===== config.mk =====
export PLATFORM = ihp-sg13g2
export DESIGN_NAME = bs_loader
export DESIGN_NICKNAME = d
export VERILOG_FILES = /design/src/rtl/bs_pkg.sv /design/src/rtl/bs_crc16.sv /design/src/rtl/bs_loader.sv
export SDC_FILE = /design/constraint.sdc
export NUM_CORES = 1
export LEC_CHECK = 0
export CORE_MARGIN = 20
export CORE_UTILIZATION = 45
export DETAILED_ROUTE_END_ITERATION = 8
export DONT_BUFFER_PORTS = 1
export PLACE_DENSITY = 0.74
export SETUP_SLACK_MARGIN = 0.15
export SLEW_MARGIN = 40
export SYNTH_ARGS = -nofsm -noshare
export SYNTH_HDL_FRONTEND = slang
export SYNTH_SLANG_ARGS = --single-unit
export TNS_END_PERCENT = 50

===== constraint.sdc =====
create_clock -name clk -period 1.4 [get_ports clk]
set_input_delay 0.14 -clock clk [delete_from_list [all_inputs] [get_ports clk]]
set_output_delay 0.14 -clock clk [all_outputs]
set_load 0.1 [all_outputs]

===== src/rtl/bs_pkg.sv =====
// Shared types and constants for the configuration bitstream loader:
// FSM state encoding, CRC-16 constants, default word width and a
// single-bit CRC update helper.
package bs_pkg;

    localparam int unsigned WORD_W_DEFAULT = 8;

    localparam logic [15:0] CRC_POLY = 16'h1021;
    localparam logic [15:0] CRC_INIT = 16'hFFFF;

    typedef enum logic [1:0] {
        ST_IDLE   = 2'd0,
        ST_LOAD   = 2'd1,
        ST_VERIFY = 2'd2,
        ST_DONE   = 2'd3
    } state_t;

    // One step of a bit-serial, MSB-first CRC-16 over CRC_POLY.
    function automatic logic [15:0] crc16_step(input logic [15:0] crc, input logic din);
        logic fb;
        fb = crc[15] ^ din;
        return {crc[14:0], 1'b0} ^ (fb ? CRC_POLY : 16'h0000);
    endfunction

endpackage


===== src/rtl/bs_crc16.sv =====
// Bit-serial CRC-16 accumulator (poly CRC_POLY, init CRC_INIT).
// Ports:
//   clk, reset : clock, synchronous active-high reset (reloads CRC_INIT)
//   clr        : reload CRC_INIT on the next edge (wins over en)
//   en         : fold din into the CRC on the next edge
//   din        : serial data bit
//   crc[15:0]  : current CRC value (registered)
module bs_crc16
    import bs_pkg::*;
(
    input  logic        clk,
    input  logic        reset,
    input  logic        clr,
    input  logic        en,
    input  logic        din,
    output logic [15:0] crc
);

    logic [15:0] crc_q;
    logic [15:0] crc_d;

    // Next CRC value.
    always_comb begin
        crc_d = crc_q;
        if (clr) begin
            crc_d = CRC_INIT;
        end else if (en) begin
            crc_d = crc16_step(crc_q, din);
        end
    end

    // CRC register.
    always_ff @(posedge clk) begin
        if (reset) begin
            crc_q <= CRC_INIT;
        end else begin
            crc_q <= crc_d;
        end
    end

    assign crc = crc_q;

endmodule


===== src/rtl/bs_loader.sv =====
// Configuration bitstream loader: accepts WORD_W-bit words over valid/ready
// and shifts them MSB-first into the configuration chain, raising config_en
// only on cycles that present a real bit. A one-word holding buffer refills
// the shifter on its last-bit edge so streaming words cause no bubble.
// Optional readback (macro BS_READBACK_EN): after loading, the chain is
// recirculated once (bs_in = bs_ret) and a CRC of the returned bits is
// compared against a CRC of the loaded bits; error flags a mismatch.
// Ports:
//   clk, reset            : clock, synchronous active-high reset
//   start                 : begin a load (honoured only while not busy)
//   word_data/valid/ready : configuration word handshake
//   config_en, bs_in      : chain shift enable and serial data
//   bs_ret                : chain tail bit (used only with BS_READBACK_EN)
//   busy, done, error     : status; error is meaningful while done=1
module bs_loader
    import bs_pkg::*;
#(
    parameter int unsigned BS_BITS = 576,
    parameter int unsigned WORD_W  = WORD_W_DEFAULT
) (
    input  logic              clk,
    input  logic              reset,
    input  logic              start,
    input  logic [WORD_W-1:0] word_data,
    input  logic              word_valid,
    output logic              word_ready,
    output logic              config_en,
    output logic              bs_in,
    input  logic              bs_ret,
    output logic              busy,
    output logic              done,
    output logic              error
);

    localparam int unsigned N_WORDS = BS_BITS / WORD_W;
    localparam int unsigned BCNT_W  = $clog2(BS_BITS + 1);
    localparam int unsigned SCNT_W  = $clog2(WORD_W + 1);

    if ((BS_BITS % WORD_W) != 0) begin : g_bad_len
        $error("bs_loader: BS_BITS must be a multiple of WORD_W");
    end

    state_t              state_q, state_d;
    logic [WORD_W-1:0]   sh_q, sh_d;
    logic [SCNT_W-1:0]   sh_cnt_q, sh_cnt_d;
    logic [WORD_W-1:0]   buf_q, buf_d;
    logic                buf_vld_q, buf_vld_d;
    logic [BCNT_W-1:0]   bit_cnt_q, bit_cnt_d;
    logic [BCNT_W-1:0]   wcnt_q, wcnt_d;

    logic word_ready_q, word_ready_d;
    logic config_en_q, config_en_d;
    logic bs_in_q, bs_in_d;
    logic busy_q, busy_d;
    logic done_q, done_d;
    logic error_q, error_d;
    logic load_shift_d;

    logic start_ok;
    logic accept;
    logic shifting;
    logic last_bit;
    logic load_end;

    assign start_ok = start && ((state_q == ST_IDLE) || (state_q == ST_DONE));
    assign accept   = word_valid && word_ready_q;
    assign shifting = (state_q == ST_LOAD) && (sh_cnt_q != '0);
    assign last_bit = shifting && (sh_cnt_q == SCNT_W'(1));
    assign load_end = shifting && (bit_cnt_q == BCNT_W'(BS_BITS - 1));

`ifdef BS_READBACK_EN
    logic        verify_end;
    logic [15:0] crc_load;
    logic [15:0] crc_ret;

    assign verify_end = (state_q == ST_VERIFY) && (bit_cnt_q == BCNT_W'(BS_BITS - 1));

    // CRC over every bit shifted into the chain during LOAD.
    bs_crc16 u_crc_load (
        .clk   (clk),
        .reset (reset),
        .clr   (start_ok),
        .en    (shifting),
        .din   (sh_q[WORD_W-1]),
        .crc   (crc_load)
    );

    // CRC over the bits returned by the chain tail during VERIFY.
    bs_crc16 u_crc_ret (
        .clk   (clk),
        .reset (reset),
        .clr   (start_ok),
        .en    (state_q == ST_VERIFY),
        .din   (bs_ret),
        .crc   (crc_ret)
    );
`else
    logic unused_bs_ret;
    assign unused_bs_ret = bs_ret;
`endif

    // State register.
    always_ff @(posedge clk) begin
        if (reset) begin
            state_q <= ST_IDLE;
        end else begin
            state_q <= state_d;
        end
    end

    // Next-state logic.
    always_comb begin
        state_d = state_q;
        case (state_q)
            ST_IDLE: begin
                if (start_ok) state_d = ST_LOAD;
            end
            ST_LOAD: begin
                if (load_end) begin
`ifdef BS_READBACK_EN
                    state_d = ST_VERIFY;
`else
                    state_d = ST_DONE;
`endif
                end
            end
`ifdef BS_READBACK_EN
            ST_VERIFY: begin
                if (verify_end) state_d = ST_DONE;
            end
`endif
            ST_DONE: begin
                if (start_ok) state_d = ST_LOAD;
            end
            default: state_d = ST_IDLE;
        endcase
    end

    // Shifter, holding buffer and counters.
    always_comb begin
        sh_d      = sh_q;
        sh_cnt_d  = sh_cnt_q;
        buf_d     = buf_q;
        buf_vld_d = buf_vld_q;
        bit_cnt_d = bit_cnt_q;
        wcnt_d    = wcnt_q;
        if (start_ok) begin
            sh_d      = '0;
            sh_cnt_d  = '0;
            buf_d     = '0;
            buf_vld_d = 1'b0;
            bit_cnt_d = '0;
            wcnt_d    = '0;
        end else begin
            if (shifting) begin
                sh_d      = sh_q << 1;
                sh_cnt_d  = sh_cnt_q - SCNT_W'(1);
                bit_cnt_d = bit_cnt_q + BCNT_W'(1);
            end
            // A word goes straight to the shifter if it will be empty after
            // this edge; the buffer is only ever filled behind a busy shifter.
            if (accept) begin
                wcnt_d = wcnt_q + BCNT_W'(1);
                if ((sh_cnt_q == '0) || last_bit) begin
                    sh_d     = word_data;
                    sh_cnt_d = SCNT_W'(WORD_W);
                end else begin
                    buf_d     = word_data;
                    buf_vld_d = 1'b1;
                end
            end else if (last_bit && buf_vld_q) begin
                sh_d      = buf_q;
                sh_cnt_d  = SCNT_W'(WORD_W);
                buf_vld_d = 1'b0;
            end
`ifdef BS_READBACK_EN
            // The bit counter is reused to time the recirculation pass.
            if (load_end) begin
                bit_cnt_d = '0;
            end
            if (state_q == ST_VERIFY) begin
                bit_cnt_d = bit_cnt_q + BCNT_W'(1);
            end
`endif
        end
    end

    // Output next values, derived from next state so every output is a flop.
    always_comb begin
        load_shift_d = (state_d == ST_LOAD) && (sh_cnt_d != '0);
        word_ready_d = (state_d == ST_LOAD) && !buf_vld_d && (wcnt_d < BCNT_W'(N_WORDS));
        config_en_d  = load_shift_d;
        bs_in_d      = load_shift_d && sh_d[WORD_W-1];
        busy_d       = (state_d == ST_LOAD);
        done_d       = (state_d == ST_DONE);
        error_d      = 1'b0;
`ifdef BS_READBACK_EN
        if (state_d == ST_VERIFY) begin
            config_en_d = 1'b1;
            busy_d      = 1'b1;
        end
        // The returned CRC still lacks the bit consumed on the final edge.
        error_d = error_q;
        if (start_ok) begin
            error_d = 1'b0;
        end else if (verify_end) begin
            error_d = (crc_load != crc16_step(crc_ret, bs_ret));
        end
`endif
    end

    // Datapath and output registers.
    always_ff @(posedge clk) begin
        if (reset) begin
            sh_q         <= '0;
            sh_cnt_q     <= '0;
            buf_q        <= '0;
            buf_vld_q    <= 1'b0;
            bit_cnt_q    <= '0;
            wcnt_q       <= '0;
            word_ready_q <= 1'b0;
            config_en_q  <= 1'b0;
            bs_in_q      <= 1'b0;
            busy_q       <= 1'b0;
            done_q       <= 1'b0;
            error_q      <= 1'b0;
        end else begin
            sh_q         <= sh_d;
            sh_cnt_q     <= sh_cnt_d;
            buf_q        <= buf_d;
            buf_vld_q    <= buf_vld_d;
            bit_cnt_q    <= bit_cnt_d;
            wcnt_q       <= wcnt_d;
            word_ready_q <= word_ready_d;
            config_en_q  <= config_en_d;
            bs_in_q      <= bs_in_d;
            busy_q       <= busy_d;
            done_q       <= done_d;
            error_q      <= error_d;
        end
    end

    assign word_ready = word_ready_q;
    assign config_en  = config_en_q;
    assign busy       = busy_q;
    assign done       = done_q;
    assign error      = error_q;

`ifdef BS_READBACK_EN
    // During VERIFY the chain tail feeds straight back to its head.
    assign bs_in = (state_q == ST_VERIFY) ? bs_ret : bs_in_q;
`else
    assign bs_in = bs_in_q;
`endif

endmodule


After elaboration in Yosys (flattened, before gate mapping)
Cells that the tools add are included.
- add/subtract/negate cells: 3
- magnitude comparators: 1
- equality and inequality tests: 6
- mux-type cells: 19
- bitwise logic cells: 1
- reduce and logical (&&, ||, !) cells: 20
- operators with widths (cell ; count):
    two-way mux 8 bit ; 5
    adder 10 x 1 -> 10 bit (second input constant) ; 2
    two-way mux 10 bit ; 2
    two-way mux 4 bit ; 5
    equality test 10 bit (second input constant) ; 1
    logical AND 1 bit ; 10
    less-than comparator 10 x 7 -> 1 bit (second input constant) ; 1
    nonzero test 4 bit ; 2
    equality test 2 x 1 -> 1 bit (second input constant) ; 2
    equality test 2 bit (second input constant) ; 2
    equality test 4 x 1 -> 1 bit (second input constant) ; 1
    zero test 4 bit ; 1
    two-way mux 1 bit ; 4
    two-way mux 2 bit ; 2
    case mux 2 bit (2 select lines) ; 1
    OR reduction 2 bit ; 2
    subtractor 4 x 1 -> 4 bit (second input constant) ; 1
    zero test 2 bit ; 1
    logical OR 1 bit ; 2
    AND reduction 2 bit ; 1
    zero test 1 bit ; 1
    inverter 1 bit ; 1
- flip-flop bits (word level): 48
- bits of input ports: 13
- word-level logic and storage cells: 63

Logic depth before layout (Yosys ltp)
- depth after elaboration: 10
- mapped depth: 8

Least setup slack after synthesis
OpenSTA, ideal clock, no wires.
- kind: register to register
- start: register state_q[1]
- end: register sh_cnt_q[3]
- arrival time: 1.357 ns
- slack: -0.077 ns
- stages on the path, launching flop included: 9
- clock period less this slack: 1.477 ns
- path through: dfrbpq_1 nand2b_1 buf_4 and3_2 or2_1 buf_2 buf_2 buf_2 nor2_1
- longest elaborated chain between the ends: 7
- elaborated cells between the ends (all ways): 14
- those cells by class: 2 x eq/ne; 5 x mux; 7 x reduce/logical
- ends and longest elaborated chain (item ; line ; source):
    start, declared ; bs_loader.sv:43 ; state_t state_q, state_d;
    start signal, assigned ; bs_loader.sv:107 ; state_q <= state_d;
    equality test 2 x 1 -> 1 bit ; bs_loader.sv:67 ; assign shifting = (state_q == ST_LOAD) && (sh_cnt_q != '0);
    logical AND 1 bit ; bs_loader.sv:67 ;
    logical AND 1 bit ; bs_loader.sv:68 ; assign last_bit = shifting && (sh_cnt_q == SCNT_W'(1));
    logical AND 1 bit or logical OR 1 bit (tied branches) ; bs_loader.sv:171, bs_loader.sv:164 ;
    two-way mux 4 bit (on tied branches) ; bs_loader.sv:171, bs_loader.sv:164 ;
    two-way mux 4 bit ; bs_loader.sv:162 ; if (accept) begin
    two-way mux 4 bit (*) ; bs_loader.sv:147 ; if (start_ok) begin
    end signal, assigned ; bs_loader.sv:229 ; sh_cnt_q <= sh_cnt_d;
    end, declared ; bs_loader.sv:45 ; logic [SCNT_W-1:0] sh_cnt_q, sh_cnt_d;
Every way passes the cells marked *; elsewhere a longest branch is shown, timed or not.
A chain may end at the register's enable or synchronous reset.

Worst setup path after layout
- start: register state_q[0]
- end: register bit_cnt_q[5]
- longest elaborated chain between the ends: 4
- elaborated cells between the ends (all ways): 7
- those cells by class: 2 x eq/ne; 5 x reduce/logical
- ends and longest elaborated chain (item ; line ; source):
    equality test 2 bit or zero test 2 bit (tied branches) ; bs_loader.sv:65 ; assign start_ok = start && ((state_q == ST_IDLE) || (state_q == ST_DONE));
    logical OR 1 bit ; bs_loader.sv:65 ;
    logical AND 1 bit ; bs_loader.sv:65 ;
    OR reduction 2 bit (no line) ; -- ;
    end signal, assigned ; bs_loader.sv:232 ; bit_cnt_q <= bit_cnt_d;
    end, declared ; bs_loader.sv:48 ; logic [BCNT_W-1:0] bit_cnt_q, bit_cnt_d;
Parallel ways exist; a longest one is shown, timed or not.

==> Flow_metrics.wiki <==
{| class="wikitable"
! Metric !! Value
|-
| Cell taking the most area after synthesis || sg13g2_dfrbpq_1
|-
| Vias post-DR || 1823
|-
| Max-fanout violation count || 0
|-
| Final hold viol count || 0
|-
| Wire length on Metal4 || 178 um
|-
| R2R Setup Slk || 0.20 ns
|-
| Worst-case setup margin in the final layout || 0.197 ns
|-
| Power dissipated by switching net loads || 0.404 mW
|-
| Worst Path Class, Setup || reg -> reg
|-
| Syn Std Cell Area || 4370 sq um
|-
| Distinct cell type count after synthesis || 36
|-
| Placer's final routability congestion estimate || about 0.47
|-
| Die ar. || 19200 sq um
|-
| Layout filler cell count || 524
|-
| Critical Path RT || about 1.5 ns
|-
| Period utilisation layout || 85.9%
|-
| WL Metal2 || ~3.7 mm
|-
| Endpoint kind of the worst setup timing path || register
|-
| Number of clock sinks || 47
|-
| Worst Hold Margin || 0.0196 ns
|-
| Power share of the sequential group || 71.9%
|-
| Total placed instance area || 4720 sq um
|-
| Power share of the clock group || 22.3%
|-
| Switching part of the total || between 10% and 20%
|-
| Setup Viol. Count Final || 0
|-
| Total power divided by cell area || 509 nW/um^2
|-
| Largest fanout of any net on the critical path || 5
|-
| Via-to-Cell Ratio || around 5.3
|-
| Worst slew pin tran || 0.423 ns
|-
| Synth area leaders || sg13g2_dfrbpq_1 53%, sg13g2_nor2_1 8.1%, sg13g2_nand2_1 5.7%
|-
| Relative slew slack || 83.1%
|-
| First-pass iteration count of the detailed router || 4
|-
| Internal power || 2.18 mW
|-
| Maximum number of pins on one net before global-route repair || 9
|-
| Initial antenna violation count || 0
|-
| Run status || complete, no violations
|-
| Final std cell area, no fill || 5080 sq um
|-
| Average footprint of a synthesized cell || between 15 and 20 sq um
|-
| Count of maximum capacitance violations || 0
|-
| Root cell of the clock tree || sg13g2_buf_4
|-
| First-pass GRT wire length || 10.4 mm
|-
| Total leakage power || roughly 280 nW
|-
| Number of buffers inserted by port buffering || 0
|-
| Origin of the worst min-delay path || word_data[1]
|-
| Via count of the first global-routing pass || approximately 1800
|-
| Data arrival, critical path || 1.32 ns
|-
| CTS Buffer Depth || 2
|-
| Yosys reg bits || 47
|-
| Final antenna diode count || 0
|-
| Hold WC Path Type || in -> reg
|-
| Depth of the most critical reg-to-reg path || 6
|-
| Starting Density || 47.2%
|-
| Maximum clock frequency || 0.831 GHz
|-
| Core Area || a little over 9000 sq um
|-
| Setup skew after layout || 0.00502 ns
|-
| Commonest cells after routing, fill and taps aside || 48 x sg13g2_nor2_1, 47 x sg13g2_tiehi, 45 x sg13g2_dfrbpq_1
|-
| Post-route DRC || 0
|-
| CTS Buf Count || 9
|-
| Startpoint Class || register
|-
| Tap Count || 0
|-
| Die width || approximately 140 um
|-
| Hold worst-path end || buf_q[1]
|-
| Post-detailed-route wirelength per cell || 19.0 um
|-
| Count of cells along the worst hold path || 2
|-
| Aggregate global-route resource usage || 4.73%
|-
| Number of I/O pins || 19
|-
| H-tree levels || 3
|-
| Routed length on Metal3 || 2.61 mm
|-
| Maximum resistive drop on vdd || 5.05 mV
|-
| Die extent in y || 138 um
|-
| Gate count after technology mapping || ~260
|-
| Crit Reg-Reg Startpoint || state_q[0]
|-
| Yosys warning total || 1
|-
| Net count reported at finish || 349
|-
| Total overflow reported by the global router || 0
|-
| Logic pwr share || 5.8%
|-
| Post-route setup TNS || 0 ns
|-
| Number of placement rows || 25
|-
| Most frequent standard cell in the layout excluding fill and tap cells || sg13g2_nor2_1
|-
| Clock transition at path regs || 0.05 ns
|-
| Post-Place Worst Slack || just over 0.07 ns
|-
| Worst R2R End || bit_cnt_q[5]
|-
| Slew Limit Fails || 0
|-
| Final critical path time including I/O delays and setup || approximately 1.2 ns
|-
| CTS tree || done
|-
| Layout cell share with drive strength beyond 1 || 8.50%
|-
| Clock latency reported for the late side of the worst-skew pair || 0.23 ns
|-
| Remaining number of nets flagged by the antenna check after routing || 0
|-
| Total length of routed wires || 6.49 mm
|-
| Post-synthesis to final-layout area growth || 16.3%
|-
| Sequential share of the synthesized area || 52.7%
|-
| DP Wirelength || around 4.8 mm
|-
| Initial drt markers || 96
|-
| Synth top area share || approximately 53%
|-
| RSZ-0062 raised after global routing || true
|}
[worst max-delay path: stages, from the launching register on]
cell and delay (ns):
sg13g2_dfrbpq_1 0.21, sg13g2_buf_1 0.14, sg13g2_nor2b_1 0.19, sg13g2_nand2b_2 0.13, sg13g2_nor4_1 0.23, sg13g2_xnor2_1 0.14, sg13g2_nor2_1 0.05
[Yosys cell counts]
| cell | number |
|---|---|
| sg13g2_a21oi_1 | 15 |
| sg13g2_nor2_1 | 49 |
| sg13g2_buf_1 | 4 |
| sg13g2_a22oi_1 | 1 |
| sg13g2_tiehi | 1 |
| sg13g2_a221oi_1 | 3 |
| sg13g2_a21oi_2 | 1 |
| sg13g2_dfrbpq_1 | 47 |
| sg13g2_a21o_1 | 2 |
| sg13g2_and4_1 | 2 |
| sg13g2_buf_8 | 1 |
| sg13g2_o21ai_1 | 5 |
| sg13g2_nand2b_2 | 1 |
| sg13g2_and3_1 | 1 |
| sg13g2_and2_1 | 1 |
| sg13g2_tielo | 1 |
| sg13g2_nor4_2 | 4 |
| sg13g2_nand3_1 | 3 |
| sg13g2_xnor2_1 | 11 |
| sg13g2_nor3_1 | 11 |
| sg13g2_xor2_1 | 8 |
| sg13g2_nand2b_1 | 6 |
| sg13g2_and3_2 | 2 |
| sg13g2_inv_1 | 6 |
| sg13g2_nor2b_1 | 6 |
| sg13g2_nand3b_1 | 2 |
| sg13g2_or2_1 | 1 |
| sg13g2_or3_1 | 2 |
| sg13g2_nand2_1 | 34 |
| sg13g2_buf_4 | 1 |
| sg13g2_nor4_1 | 9 |
| sg13g2_or4_1 | 1 |
| sg13g2_mux2_1 | 6 |
| sg13g2_nor2_2 | 1 |
| sg13g2_buf_2 | 5 |
| sg13g2_nand4_1 | 4 |
[timing repair]
action                                  in CTS  in global routing
endpoints found under the hold margin        3                  3
pin swaps                                    1                  8
setup buffers                                3                  8
cloned                                       0                  0
hold buffers                                 1                  3
endpoints found under the setup margin      22                 26
gates resized for setup                      1                  7
[layer usage]
metal | global-route usage [%] | up-vias | part of all wire, %
Metal5 | 0 | - | 0
Metal1 | - | 1020 | -
Metal3 | 7.15 | 31 | 40
Metal2 | 12.4 | 772 | 57
Metal4 | 0 | 0 | 2.7
[area by class of cell]
| cell class | instances | area (sq um) | share of cell area, % |
|---|---|---|---|
| clock inverters | 1 | 5.44 | 0.107 |
| flip-flops and latches | 47 | 2310 | 45.4 |
| repair buffers | 32 | 296 | 5.82 |
| multi-input cells | 192 | 1920 | 37.7 |
| inverters | 6 | 32.7 | 0.643 |
| tie cells | 48 | 348 | 6.86 |
| clock buffers | 15 | 174 | 3.43 |
[state kept, by name, indices dropped and copies added (netlist names)]
| name | count |
|---|---|
| state_q | 2 |
| wcnt_q | 10 |
| sh_q | 8 |
| sh_cnt_q | 4 |
| busy | 1 |
| buf_q | 8 |
| bit_cnt_q | 10 |
| bs_in | 1 |
| config_en | 1 |
| word_ready | 1 |
| buf_vld_q | 1 |
[per-stage QoR]
| step | total power [mW] | std cells | util [%] |
|---|---|---|---|
| floorplan | 2.00 | 304 | - |
| global placement | 2.01 | 310 | 51.0 |
| detailed placement | 2.01 | 310 | 51.0 |
| CTS | 2.60 | 330 | 53.4 |
| global route | 2.67 | 341 | 54.9 |
| finish | 2.58 | 341 | 54.9 |
[logic make-up (layout without fill, tap and decap cells)]
| family | Yosys count | in the layout | share of synthesized area [%] |
|---|---|---|---|
| compound gates | 27 | 27 | 6.32 |
| flops | 47 | 47 | 52.7 |
| simple gates | 140 | 140 | 28.5 |
| other cells | 2 | 48 | 0.333 |
| mux | 6 | 6 | 2.49 |
| xor+xnor | 19 | 19 | 6.32 |
| buf+inv | 17 | 54 | 3.33 |
[worst max path at each step]
stage | endpoint | from | slack (ns)
6_report | bit_cnt_q[5] | state_q[0] | 0.20
5_1_grt | bit_cnt_q[5] | state_q[0] | 0.12
4_1_cts | sh_q[6] | state_q[1] | 0.13
3_5_place_dp | sh_q[6] | state_q[1] | 0.07
3_3_place_gp | sh_q[6] | state_q[1] | 0.11
2_1_floorplan | bit_cnt_q[9] | state_q[1] | 0.16
[power by group through the flow]
stage          logic, mW  clock network, mW  registers [mW]
6_report           0.149              0.576            1.86
5_1_grt            0.166              0.649            1.86
4_1_cts            0.135              0.602            1.86
3_5_place_dp       0.129                  0            1.88
3_3_place_gp       0.127                  0            1.88
2_1_floorplan      0.109                  0            1.89
Note: power is estimated with default switching activity, not from simulation.
